`src/rtl/logic_reduce_unit_if.sv`:
```
// Handshake bundle for logic_reduce_unit: operand input port, result output port and status.
// The source/consumer side uses master; the reduction unit uses slave.
interface logic_reduce_unit_if #(
    parameter int WIDTH = 8
);
    logic             In_valid;
    logic             In_ready;
    logic [WIDTH-1:0] In_data;
    logic [2:0]       Op;
    logic             Out_valid;
    logic             Out_ready;
    logic [WIDTH-1:0] Out_data;
    logic             Op_err;
    logic             Busy;

    modport master (
        output In_valid, In_data, Op, Out_ready,
        input  In_ready, Out_valid, Out_data, Op_err, Busy
    );

    modport slave (
        input  In_valid, In_data, Op, Out_ready,
        output In_ready, Out_valid, Out_data, Op_err, Busy
    );
endinterface

```
`src/rtl/logic_reduce_unit.sv`:
```
// Sequential bitwise reducer: folds N_OPS operands with AND/OR/XOR (optionally inverted)
// and holds the registered result on a valid/ready port until it is taken.
module logic_reduce_unit #(
    parameter int WIDTH = 8,
    parameter int N_OPS = 4
) (
    input  logic                 Clk,
    input  logic                 Rst_n,
    input  logic                 Flush,
    logic_reduce_unit_if.slave   bus
);
    localparam int CNT_W = $clog2(N_OPS) + 1;

    typedef enum logic [1:0] {
        S_IDLE  = 2'd0,
        S_ACCUM = 2'd1,
        S_DONE  = 2'd2
    } state_t;

    state_t             state_q,    state_d;
    logic [WIDTH-1:0]   acc_q,      acc_d;
    logic [2:0]         op_q,       op_d;
    logic [CNT_W-1:0]   cnt_q,      cnt_d;
    logic [WIDTH-1:0]   out_data_q, out_data_d;
    logic               op_err_q,   op_err_d;

    logic               accept;
    logic               deliver;
    logic [WIDTH-1:0]   folded;
    logic               invert;
    logic               reserved;

    // Only the base operation is applied while folding; inversion happens once at the result.
    function automatic logic [WIDTH-1:0] fold_base(input logic [2:0] op,
                                                  input logic [WIDTH-1:0] a,
                                                  input logic [WIDTH-1:0] b);
        case (op)
            3'b001, 3'b100: fold_base = a | b;
            3'b010, 3'b101: fold_base = a ^ b;
            default:        fold_base = a & b;
        endcase
    endfunction

    assign bus.In_ready  = (state_q != S_DONE);
    assign bus.Out_valid = (state_q == S_DONE);
    assign bus.Busy      = (state_q != S_IDLE);
    assign bus.Out_data  = out_data_q;
    assign bus.Op_err    = op_err_q;

    assign accept   = bus.In_valid && bus.In_ready;
    assign deliver  = bus.Out_valid && bus.Out_ready;
    assign folded   = fold_base(op_q, acc_q, bus.In_data);
    assign invert   = (op_q == 3'b011) || (op_q == 3'b100) || (op_q == 3'b101);
    assign reserved = op_q[2] && op_q[1];

    always_comb begin
        state_d    = state_q;
        acc_d      = acc_q;
        op_d       = op_q;
        cnt_d      = cnt_q;
        out_data_d = out_data_q;
        op_err_d   = op_err_q;

        case (state_q)
            S_IDLE: begin
                if (accept) begin
                    acc_d   = bus.In_data;
                    op_d    = bus.Op;
                    cnt_d   = CNT_W'(1);
                    state_d = S_ACCUM;
                end
            end
            S_ACCUM: begin
                if (accept) begin
                    acc_d = folded;
                    cnt_d = cnt_q + CNT_W'(1);
                    if (cnt_q == CNT_W'(N_OPS - 1)) begin
                        out_data_d = invert ? ~folded : folded;
                        op_err_d   = reserved;
                        state_d    = S_DONE;
                    end
                end
            end
            S_DONE: begin
                if (deliver) begin
                    cnt_d   = '0;
                    state_d = S_IDLE;
                end
            end
            default: state_d = S_IDLE;
        endcase

        // Flush wins over any accept or deliver in the same cycle.
        if (Flush) begin
            state_d  = S_IDLE;
            cnt_d    = '0;
            op_err_d = 1'b0;
        end
    end

    always_ff @(posedge Clk) begin
        if (!Rst_n) begin
            state_q    <= S_IDLE;
            acc_q      <= '0;
            op_q       <= '0;
            cnt_q      <= '0;
            out_data_q <= '0;
            op_err_q   <= 1'b0;
        end else begin
            state_q    <= state_d;
            acc_q      <= acc_d;
            op_q       <= op_d;
            cnt_q      <= cnt_d;
            out_data_q <= out_data_d;
            op_err_q   <= op_err_d;
        end
    end
endmodule

```
`src/flat_wrapper.sv`:
```
// flat-port wrapper written by rule: the top's interface ports become plain ports
module logic_reduce_unit_flat 
#(
    parameter int WIDTH = 8,
    parameter int N_OPS = 4
)
  (Clk, Rst_n, Flush, bus_In_valid, bus_In_data, bus_Op, bus_Out_ready, bus_In_ready, bus_Out_valid, bus_Out_data, bus_Op_err, bus_Busy);
  logic_reduce_unit_if #(.WIDTH(WIDTH)) bus_i ();
  input  logic Clk;
  input  logic Rst_n;
  input  logic Flush;
  input wire logic [$bits(bus_i.In_valid)-1:0] bus_In_valid;
  input wire logic [$bits(bus_i.In_data)-1:0] bus_In_data;
  input wire logic [$bits(bus_i.Op)-1:0] bus_Op;
  input wire logic [$bits(bus_i.Out_ready)-1:0] bus_Out_ready;
  output wire logic [$bits(bus_i.In_ready)-1:0] bus_In_ready;
  output wire logic [$bits(bus_i.Out_valid)-1:0] bus_Out_valid;
  output wire logic [$bits(bus_i.Out_data)-1:0] bus_Out_data;
  output wire logic [$bits(bus_i.Op_err)-1:0] bus_Op_err;
  output wire logic [$bits(bus_i.Busy)-1:0] bus_Busy;
  assign bus_i.In_valid = bus_In_valid;
  assign bus_i.In_data = bus_In_data;
  assign bus_i.Op = bus_Op;
  assign bus_i.Out_ready = bus_Out_ready;
  assign bus_In_ready = bus_i.In_ready;
  assign bus_Out_valid = bus_i.Out_valid;
  assign bus_Out_data = bus_i.Out_data;
  assign bus_Op_err = bus_i.Op_err;
  assign bus_Busy = bus_i.Busy;
  logic_reduce_unit #(.WIDTH(WIDTH), .N_OPS(N_OPS)) u_core (.Clk(Clk), .Rst_n(Rst_n), .Flush(Flush), .bus(bus_i));
endmodule
```
`config.mk`:
```
export PLATFORM = asap7
export DESIGN_NAME = logic_reduce_unit_flat
export DESIGN_NICKNAME = d
export VERILOG_FILES = /design/src/rtl/logic_reduce_unit_if.sv /design/src/rtl/logic_reduce_unit.sv /design/src/flat_wrapper.sv
export SDC_FILE = /design/constraint.sdc
export NUM_CORES = 1
export LEC_CHECK = 0
export BUFFER_PORTS_ARGS = -buffer_cell BUFx2_ASAP7_75t_R
export CAP_MARGIN = 20
export CELL_PAD_IN_SITES_DETAIL_PLACEMENT = 1
export CELL_PAD_IN_SITES_GLOBAL_PLACEMENT = 1
export CORE_ASPECT_RATIO = 0.9
export CORE_MARGIN = 0.5
export CORE_UTILIZATION = 44
export CORNER = TC
export DETAILED_ROUTE_END_ITERATION = 7
export GPL_TIMING_DRIVEN = 0
export PLACE_DENSITY_LB_ADDON = 0.2
export SLEW_MARGIN = 15
export SYNTH_ARGS = -nofsm -noshare
export SYNTH_HDL_FRONTEND = slang
export SYNTH_SLANG_ARGS = --single-unit
```
`constraint.sdc`:
```
# times in ps, capacitances in fF
create_clock -name Clk -period 270 [get_ports Clk]
set_input_delay 40.5 -clock Clk [delete_from_list [all_inputs] [get_ports Clk]]
set_output_delay 40.5 -clock Clk [all_outputs]
set_load 1 [all_outputs]
```
==> results of run 1 <==
[report_power, final]
| group | switching (W) | internal [W] |
|---|---|---|
| clock | 0.0000336 | 0.0000152 |
| sequential | 0.00000345 | 0.000113 |
| combinational | 0.0000267 | 0.0000255 |
[cell usage in the layout, fill, tap and decap left out, drive strengths merged, types with 2 or more instances in the layout]
cell type	count
AND2	13
AND3	9
AND4	8
AO21	14
AO32	8
AOI21	2
BUF	37
DFFHQN	25
INV	28
NAND2	9
NOR2	12
OA21	21
OA211	4
OR3	12
OR5	2
XNOR2	9
[state kept, by name (all words and copies together) (netlist names)]
| register | cells |
|---|---|
| u_core.state_q | 2 |
| u_core.bus.Out_data | 8 |
| u_core.acc_q | 8 |
| u_core.cnt_q | 3 |
| u_core.bus.Op_err | 1 |
| u_core.op_q | 3 |
[final timing paths]
kind	start	slack (ps)	to
max	u_core.op_q[1]$_SDFFE_PN0P_	17	u_core.bus.Out_data[0]$_SDFFE_PN0P_
max reg2reg	u_core.op_q[1]$_SDFFE_PN0P_	17	u_core.bus.Out_data[0]$_SDFFE_PN0P_
min reg2reg	u_core.bus.Op_err$_SDFFE_PP0P_	69	u_core.bus.Op_err$_SDFFE_PP0P_
min	bus_Out_ready	12	u_core.state_q[1]$_SDFFE_PP0P_
[worst reg2reg max path, stage by stage, from the launching register on]
cell and delay [ps]:
DFFHQNx1 71, INVx1 27, OR3x1 53, AO32x1 51, AND4x1 24, OR3x2 34
[through the flow]
| stage | power (W) | area [sq um] | cells | util |
|---|---|---|---|---|
| after global placement | 0.000172 | 25.4 | 259 | 0.530 |
| final | 0.000218 | 25.7 | 263 | 0.536 |
| after detailed placement | 0.000174 | 25.4 | 259 | 0.530 |
| after global routing | 0.000226 | 25.7 | 263 | 0.536 |
| after floorplan | 0.000162 | 22.0 | 184 | - |
| after CTS | 0.000219 | 25.7 | 263 | 0.536 |
[cell type report]
cell class,instances,area share
inverters,28,0.0488
well taps,48,0.0545
repair buffers,27,0.0767
flip-flops and latches,25,0.284
multi-input cells,125,0.499
clock buffers,4,0.0114
plain buffers,6,0.0256
[per-layer routing]
layer / track usage / up-vias
M7: 0 / -
M6: 0 / 0
M5: 0.0314 / 0
M4: 0.0178 / 22
M3: 0.181 / 69
M2: 0.225 / 930
M1: - / 695
[logic make-up (layout without fill, tap and decap cells)]
kind of cell,after synthesis,in the layout
DFF,25,25
and+or+nand+nor,66,66
xor gates and xnor gates,9,9
buffers and inverters,34,65
AOI/OAI and AO/OA,50,50
==> results.md, run 1 <==
- Core Region: 47.9 sq um
- XOR/XNOR Fraction of Synth Area: 0.0656
- Cell family contributing the most delay on the critical path: simple AND/OR/NAND/NOR gates
- Post-synthesis adder-cell area fraction: 0
- Ant diodes: 0
- Crit-path cells: INVx1 -> OR3x1 -> AO32x1 -> AND4x1 -> OR3x2
- Peak supply drop: roughly 1800 uV
- Multi-input gate area: about 13 sq um
- CTS sink count: 25
- Fin nets: about 230
- CP arrival: 309 ps
- Syn Area/Cell: about 0.12 sq um
- Drt wl/cell: around 1.7 microns
- Setup ws final: about 17 ps
- Port bufs: 27
- Max_cap viols: 0
- Final Setup Violations: 0
- Top sig layer: M5
- Top cells by area, synth: DFFHQNx1 33%, OA21x2 9.7%, XNOR2x2 6.6%
- Max Clk Rate: ~4 GHz
- Slew HR: 0.791
- Final min period: around 250 ps
- First-pass GRT wire length: 751 microns
- Outcome: finished, final reports clean
- Critical path depth: 5
- Worst Tran Pin Value: about 67 ps
- Share of Yosys cell area claimed by the top area cell type: 0.331
- Antenna viol nets, final: 0
- Post-CTS sizing: 0
- CP max stage delay: between 70 and 80 ps
- Largest net degree at the start of global routing: 14
- Wirelength, routed: 444 microns
- Synth Register Bits: 25
- Setup repair bufs after CTS: 0
- Final RePlAce weighted congestion: approximately 0.5
- Drt first-iter violations: 31
- Via count: ~1700
- Post-DP HPWL: between 300 and 400 microns
- Seq/Total Area, Yosys: 0.331
- Worst setup SP type: register
- Routed wl M3: about 210 microns
- Die ar.: 65.2 sq um
- Worst Setup Path Type: register to register
- Vias/cell: between 6 and 7
- Die Ht: roughly 7.7 microns
- Layout cell share with drive strength beyond 1: 0.447
- Top cell type by total area after synthesis: DFFHQNx1
- Commonest cells in the netlist: 26 x INVx1, 25 x DFFHQNx1, 21 x OA21x2
- Leak: roughly 24 nW
- Netlist cell types: 22
- Initial Util: 0.459
- # hold bufs at CTS: 0
- Slew Limit Fails: 0
- Post-place setup slack: approximately 21 ps
- Syn nets: 200
- RSZ-0062 raised after global routing: no
- Worst skew pair latency: between 50 and 60 ps
- Clock Skew: around 4.3 ps
- Post-route DRC: 0
- Async SR Flop Fraction: 0
- Worst Setup End Kind: register
- Layout area overhead: 16.6%
- Chip width: 8.46 microns
- CTS H-tree lvls: 1
- Hold depth: 3
- CTS clk-pin slew, worst paths: around 42 ps
- Post-Synthesis Cells: 184
- I/O pin cnt: 28
- M4 WL: ~23 microns
- Worst Path Buf+Inv: 1
- Post-synth top flop: DFFHQNx1
- Main combinational cell family by area after synthesis: simple AND/OR/NAND/NOR gates
- Yosys warnings: 1
- Clock root buffer: BUFx2
- Gr ovfl total: 0
- HP Class: input port to register
- Vias in the first global route: 1720
- Worst hold slack: ~12 ps
- WP data required: 325 ps
- Worst r2r path cells: 5
- Flip-flop and latch area: ~7.3 sq um
- Power per Cell Area: about 8500 mW/mm^2
- Setup TNS: 0 ps
- Final hold viol count: 0
- CP max-delay cell: DFFHQNx1
- Total global-route track usage: 0.0937
- CTS buffer count: 3
- Rows: 24
- Complex-gate fraction of the synthesized area: 0.238
- Clock tree from TritonCTS: built
- CTS Buffer Depth: 2
- Post-synthesis simple-gate area fraction: 0.279
- Post-Syn Area: between 20 and 25 sq um
- Fillers: approximately 370
- Wl on M2: just under 200 microns
- Final period util: 0.937
- Most common cell in the synthesized netlist: INVx1
- DR pass1 iterations: 2
- Worst Path Max Fanout: 8
No activity file was read; power rests on OpenSTA's default activity.
==> run 2: changes to the inputs <==
--- a/config.mk
+++ b/config.mk
@@ -15,7 +15,8 @@
 export CORNER = TC
 export DETAILED_ROUTE_END_ITERATION = 7
 export GPL_TIMING_DRIVEN = 0
-export PLACE_DENSITY_LB_ADDON = 0.2
+export PLACE_DENSITY = 0.89
+export SETUP_SLACK_MARGIN = 30.0
 export SLEW_MARGIN = 15
 export SYNTH_ARGS = -nofsm -noshare
 export SYNTH_HDL_FRONTEND = slang
==> results.md, run 2 (synthesis results as in run 1) <==
- Outcome: finished, final reports clean
- Vias/cell: between 6 and 7
- CTS Buffer Depth: 2
- Die Ht: just under 8 microns
- Worst Path Buf+Inv: 1
- Layout cell share with drive strength beyond 1: 0.518
- First-pass GRT wire length: slightly below 800 microns
- CTS clk-pin slew, worst paths: ~44 ps
- WP data required: about 330 ps
- Setup TNS: 0 ps
- Gr ovfl total: 0
- Reg2reg setup slack: 27 ps
- Final Setup Violations: 0
- Clock root buffer: BUFx2
- Drt first-iter violations: 38
- Crit-path cells: INVx1 -> XNOR2x2 -> AO32x1 -> AND4x1 -> OR3x2
- Most common cell after layout, fill and taps aside: BUFx2
- CTS H-tree lvls: 1
- Core Region: ~48 sq um
- Max_cap viols: 0
- Slew HR: 0.806
- Setup ws final: 26.6 ps
- Peak supply drop: between 2000 and 2500 uV
- Layout area overhead: 23.6%
- Fin nets: around 240
- Worst skew pair latency: about 51 ps
- Die ar.: between 60 and 70 sq um
- Sw Share: 0.301
- Largest net degree at the start of global routing: 14
- Drt wl/cell: approximately 1.8 microns
- Clk pwr share: 0.220
- Wirelength, routed: around 480 microns
- Commonest cells after routing, fill and taps aside: 33 x BUFx2, 25 x INVx1, 25 x DFFHQNx1, 21 x OA21x2, 14 x AO21x1
- Pint: 0.000157 W
- Total global-route track usage: 0.0959
- CTS buffer count: 3
- Worst Tran Pin Value: approximately 62 ps
- Vias in the first global route: about 1700
- RSZ-0062 raised after global routing: yes
- Post-route DRC: 0
- Worst Setup End Kind: register
- Max Clk Rate: 4.11 GHz
- CP max-delay cell: DFFHQNx1
- Final min period: between 200 and 250 ps
- Rows: 24
- DR pass1 iterations: 2
- HP Class: input port to register
- Fillers: ~370
- I/O pin cnt: 28
- Initial Util: 0.459
- Post-DP HPWL: approximately 340 microns
- Via count: around 1800
- Part of the power in registers: 0.519
- Worst Path Max Fanout: 8
- Slew Limit Fails: 0
- Post-place setup slack: 21.9 ps
- Power per Cell Area: ~8000 mW/mm^2
- CP arrival: 300 ps
- Port bufs: 27
- Worst setup SP type: register
- Final hold viol count: 0
- Ant diodes: 0
- Chip width: ~8.5 microns
- Clock tree from TritonCTS: built
- Flip-flop and latch area: 7.29 sq um
- Combinational Power Share: 0.261
- Cell family contributing the most delay on the critical path: flip-flops
- Clock Skew: between 5 and 6 ps
- Worst Setup Path Type: register to register
- Multi-input gate area: 13.3 sq um
- Antenna viol nets, final: 0
- Final RePlAce weighted congestion: just under 0.5
- CP max stage delay: between 60 and 70 ps
- CTS sink count: 25
- Leak: between 20 and 30 nW
- Final period util: 0.902
- Switch Pwr: approximately 0.000067 W
==> run 2: worst paths after layout <==
path,cells past startpoint,startpoint,to
max,5,u_core.op_q[1]$_SDFFE_PN0P_,u_core.bus.Out_data[3]$_SDFFE_PN0P_
min,3,bus_Out_ready,u_core.state_q[1]$_SDFFE_PP0P_
max reg2reg,5,u_core.op_q[1]$_SDFFE_PN0P_,u_core.bus.Out_data[3]$_SDFFE_PN0P_
min reg2reg,2,u_core.cnt_q[2]$_SDFFE_PP0P_,u_core.cnt_q[2]$_SDFFE_PP0P_
==> run 2: metrics by stage <==
| stage | hold WS (ps) | utilization | total power [W] | instances | cell area, sq um |
|---|---|---|---|---|---|
| floorplan | 56.0 | - | 0.000162 | 184 | 22.0 |
| global placement | 66.8 | 0.530 | 0.000173 | 259 | 25.4 |
| detailed placement | 67.2 | 0.530 | 0.000174 | 259 | 25.4 |
| CTS | 11.9 | 0.559 | 0.000223 | 270 | 26.8 |
| global route | 11.7 | 0.568 | 0.000230 | 274 | 27.2 |
| finish | 12.8 | 0.568 | 0.000224 | 274 | 27.2 |
==> run 2: repair_timing <==
| item | CTS | global route |
|---|---|---|
| endpoints found under the setup margin | 19 | 18 |
| hold buffers | 0 | 0 |
| pin swaps | 11 | 6 |
| setup buffers | 7 | 4 |
| cloned | 0 | 0 |
| resized for setup | 10 | 2 |
| hold endpoints to repair | 0 | 0 |
==> run 2: cell type report <==
| cell class | instances | share of cell area |
|---|---|---|
| multi-input combinational | 125 | 0.489 |
| sequential | 25 | 0.268 |
| timing repair buffer | 38 | 0.108 |
| tap | 48 | 0.0514 |
| inverter | 28 | 0.0466 |
| buffer | 6 | 0.0268 |
| clock buffer | 4 | 0.0107 |
==> run 2: worst register-to-register path, delay by kind of cell, from the launching register on <==
kind            cells  stage delay, ps
compound gates      1              48
xor+xnor            1              50
buf+inv             1              27
flops               1              64
simple gates        2              60
==> run 2: metal layers <==
metal	wire (microns)	part of all wire	track usage	vias up
M1	-	-	-	717
M2	195	0.41	0.224	989
M3	241	0.50	0.194	79
M4	34	0.071	0.0289	22
M5	10	0.021	0.0164	0
M6	0	0	0	0
M7	0	0	0	-
==> run 2: power by group through the flow <==
stage / combinational [W] / sequential (W) / clock [W]
after floorplan: 0.0000411 / 0.000121 / 0
after global placement: 0.0000512 / 0.000122 / 0
after detailed placement: 0.0000521 / 0.000122 / 0
after CTS: 0.0000575 / 0.000116 / 0.0000495
after global routing: 0.0000612 / 0.000117 / 0.0000518
final: 0.0000585 / 0.000116 / 0.0000493
==> run 3: changes to the inputs <==
--- a/config.mk
+++ b/config.mk
@@ -11,11 +11,11 @@
 export CELL_PAD_IN_SITES_GLOBAL_PLACEMENT = 1
 export CORE_ASPECT_RATIO = 0.9
 export CORE_MARGIN = 0.5
-export CORE_UTILIZATION = 44
+export CORE_UTILIZATION = 30
 export CORNER = TC
 export DETAILED_ROUTE_END_ITERATION = 7
 export GPL_TIMING_DRIVEN = 0
-export PLACE_DENSITY = 0.89
+export PLACE_DENSITY = 0.68
 export SETUP_SLACK_MARGIN = 30.0
 export SLEW_MARGIN = 15
 export SYNTH_ARGS = -nofsm -noshare
==> results.md, run 3 (synthesis results as in run 1) <==
- Clock root buffer: BUFx2
- Most common cell after layout, fill and taps aside: BUFx2
- Leak: 26.5 nW
- Rows: 29
- Setup ws final: about 28 ps
- Layout Utilization: 0.388
- DR pass1 iterations: 3
- Worst skew pair latency: roughly 53 ps
- Die ar.: roughly 90 sq um
- Chip width: 10.0 microns
- Worst hold slack: around 8.6 ps
- R2r endpoint: u_core.bus.Out_data[1]$_SDFFE_PN0P_
- Antenna viol nets, final: 0
- Vias/cell: slightly above 6
- HP Class: input port to register
- Post-DP HPWL: ~340 microns
- Reg2reg setup slack: between 20 and 30 ps
- Worst r2r path cells: 5
- Post-place setup slack: around 21 ps
- Final hold viol count: 0
- Final RePlAce weighted congestion: between 0.5 and 0.6
- CTS clk-pin slew, worst paths: 47 ps
- CP arrival: 301 ps
- CP Capture Point: u_core.bus.Out_data[1]$_SDFFE_PN0P_
- Clock tree from TritonCTS: built
- Worst Tran Pin Value: about 61 ps
- Post-route DRC: 0
- Initial Util: 0.314
- WP data required: around 330 ps
- Die Ht: approximately 9.1 microns
- Outcome: finished, final reports clean
- Ant diodes: 0
- R2r startpoint: u_core.op_q[0]$_SDFFE_PN0P_
- Core Region: approximately 70 sq um
- Power per Cell Area: 9450 mW/mm^2
- Max Clk Rate: between 4 and 5 GHz
- Drt first-iter violations: 50
- Peak supply drop: 3190 uV
- Clock Skew: 4.96 ps
- CP Launch Point: u_core.op_q[0]$_SDFFE_PN0P_
- Final min period: ~240 ps
- Design area: between 20 and 30 sq um
- Placed Area: between 20 and 30 sq um
- Drt wl/cell: about 1.6 microns
- CTS Buffer Depth: 2
- Commonest cells after routing, fill and taps aside: 32 x BUFx2, 25 x INVx1, 25 x DFFHQNx1, 21 x OA21x2, 14 x AO21x1
- Worst setup SP type: register
- Final Setup Violations: 0
- Layout cell share with drive strength beyond 1: 0.486
- I/O pin cnt: 28
- Final period util: 0.895
- CTS H-tree lvls: 1
- Largest net degree at the start of global routing: 16
- CTS buffer count: 3
- CTS sink count: 25
- Port bufs: 27
- First-pass GRT wire length: 747 microns
- Worst Setup End Kind: register
- Fillers: 460
- Slew Limit Fails: 0
- Slew HR: 0.809
- Max_cap viols: 0
- Layout area overhead: 23.6%
- Worst Path Max Fanout: 8
- Gr ovfl total: 0
- Wirelength, routed: around 460 microns
- Via count: 1720
- # hold bufs at CTS: 0
- Worst Setup Path Type: register to register
- Vias in the first global route: around 1600
- Setup TNS: 0 ps
- RSZ-0062 raised after global routing: yes
- Fin nets: 239
- Total global-route track usage: 0.0636
## run 3: cell count changes in the layout (fill, tap and decap cells not counted), sizes merged
cell  before  now
BUF       48   44
## run 3: power breakdown
part,switching (W),internal (W)
clock,0.0000370,0.0000482
combinational,0.0000280,0.0000274
sequential,0.00000309,0.000113
## run 3: what timing repair did
item                       CTS  global route
setup buffers                5             2
gates resized for setup      3             3
pin swaps                    2             6
setup endpoints to repair   18            18
## run 3: final cells by class
cell class,instances,area [sq um],area share
multi-input cells,125,13.0,0.480
repair buffers,34,2.58,0.0949
inverters,28,1.27,0.0466
plain buffers,6,0.671,0.0247
clock buffers,4,0.656,0.0241
well taps,58,1.69,0.0622
flip-flops and latches,25,7.29,0.268
## run 3: critical path, stage by stage, from the launching register on
cell,delay (ps)
DFFHQNx1,69
BUFx3,26
OR3x1,45
AO32x1,49
AND4x1,25
OR3x2,33
## run 3: worst min path at each step
stage | cells after the start | from | slack [ps] | to
floorplan | 2 | bus_Out_ready | 56 | u_core.state_q[1]$_SDFFE_PP0P_
global placement | 2 | u_core.cnt_q[2]$_SDFFE_PP0P_ | 67 | u_core.cnt_q[2]$_SDFFE_PP0P_
detailed placement | 2 | u_core.cnt_q[2]$_SDFFE_PP0P_ | 67 | u_core.cnt_q[2]$_SDFFE_PP0P_
CTS | 3 | bus_Out_ready | 7 | u_core.state_q[1]$_SDFFE_PP0P_
global route | 3 | bus_Out_ready | 6 | u_core.state_q[1]$_SDFFE_PP0P_
finish | 3 | bus_Out_ready | 9 | u_core.state_q[1]$_SDFFE_PP0P_
## run 3: metrics by stage
step / power [W] / cells
after floorplan: 0.000162 / 184
after global placement: 0.000173 / 269
after detailed placement: 0.000174 / 269
after CTS: 0.000258 / 278
after global routing: 0.000265 / 280
final: 0.000257 / 280
## run 3: metal layers
metal / track usage / up-vias / wire, microns
M7: 0 / - / 0
M6: 0 / 0 / 0
M5: 0.0136 / 0 / 8
M4: 0.0207 / 18 / 24
M3: 0.121 / 66 / 214
M2: 0.155 / 927 / 207
M1: - / 709 / -
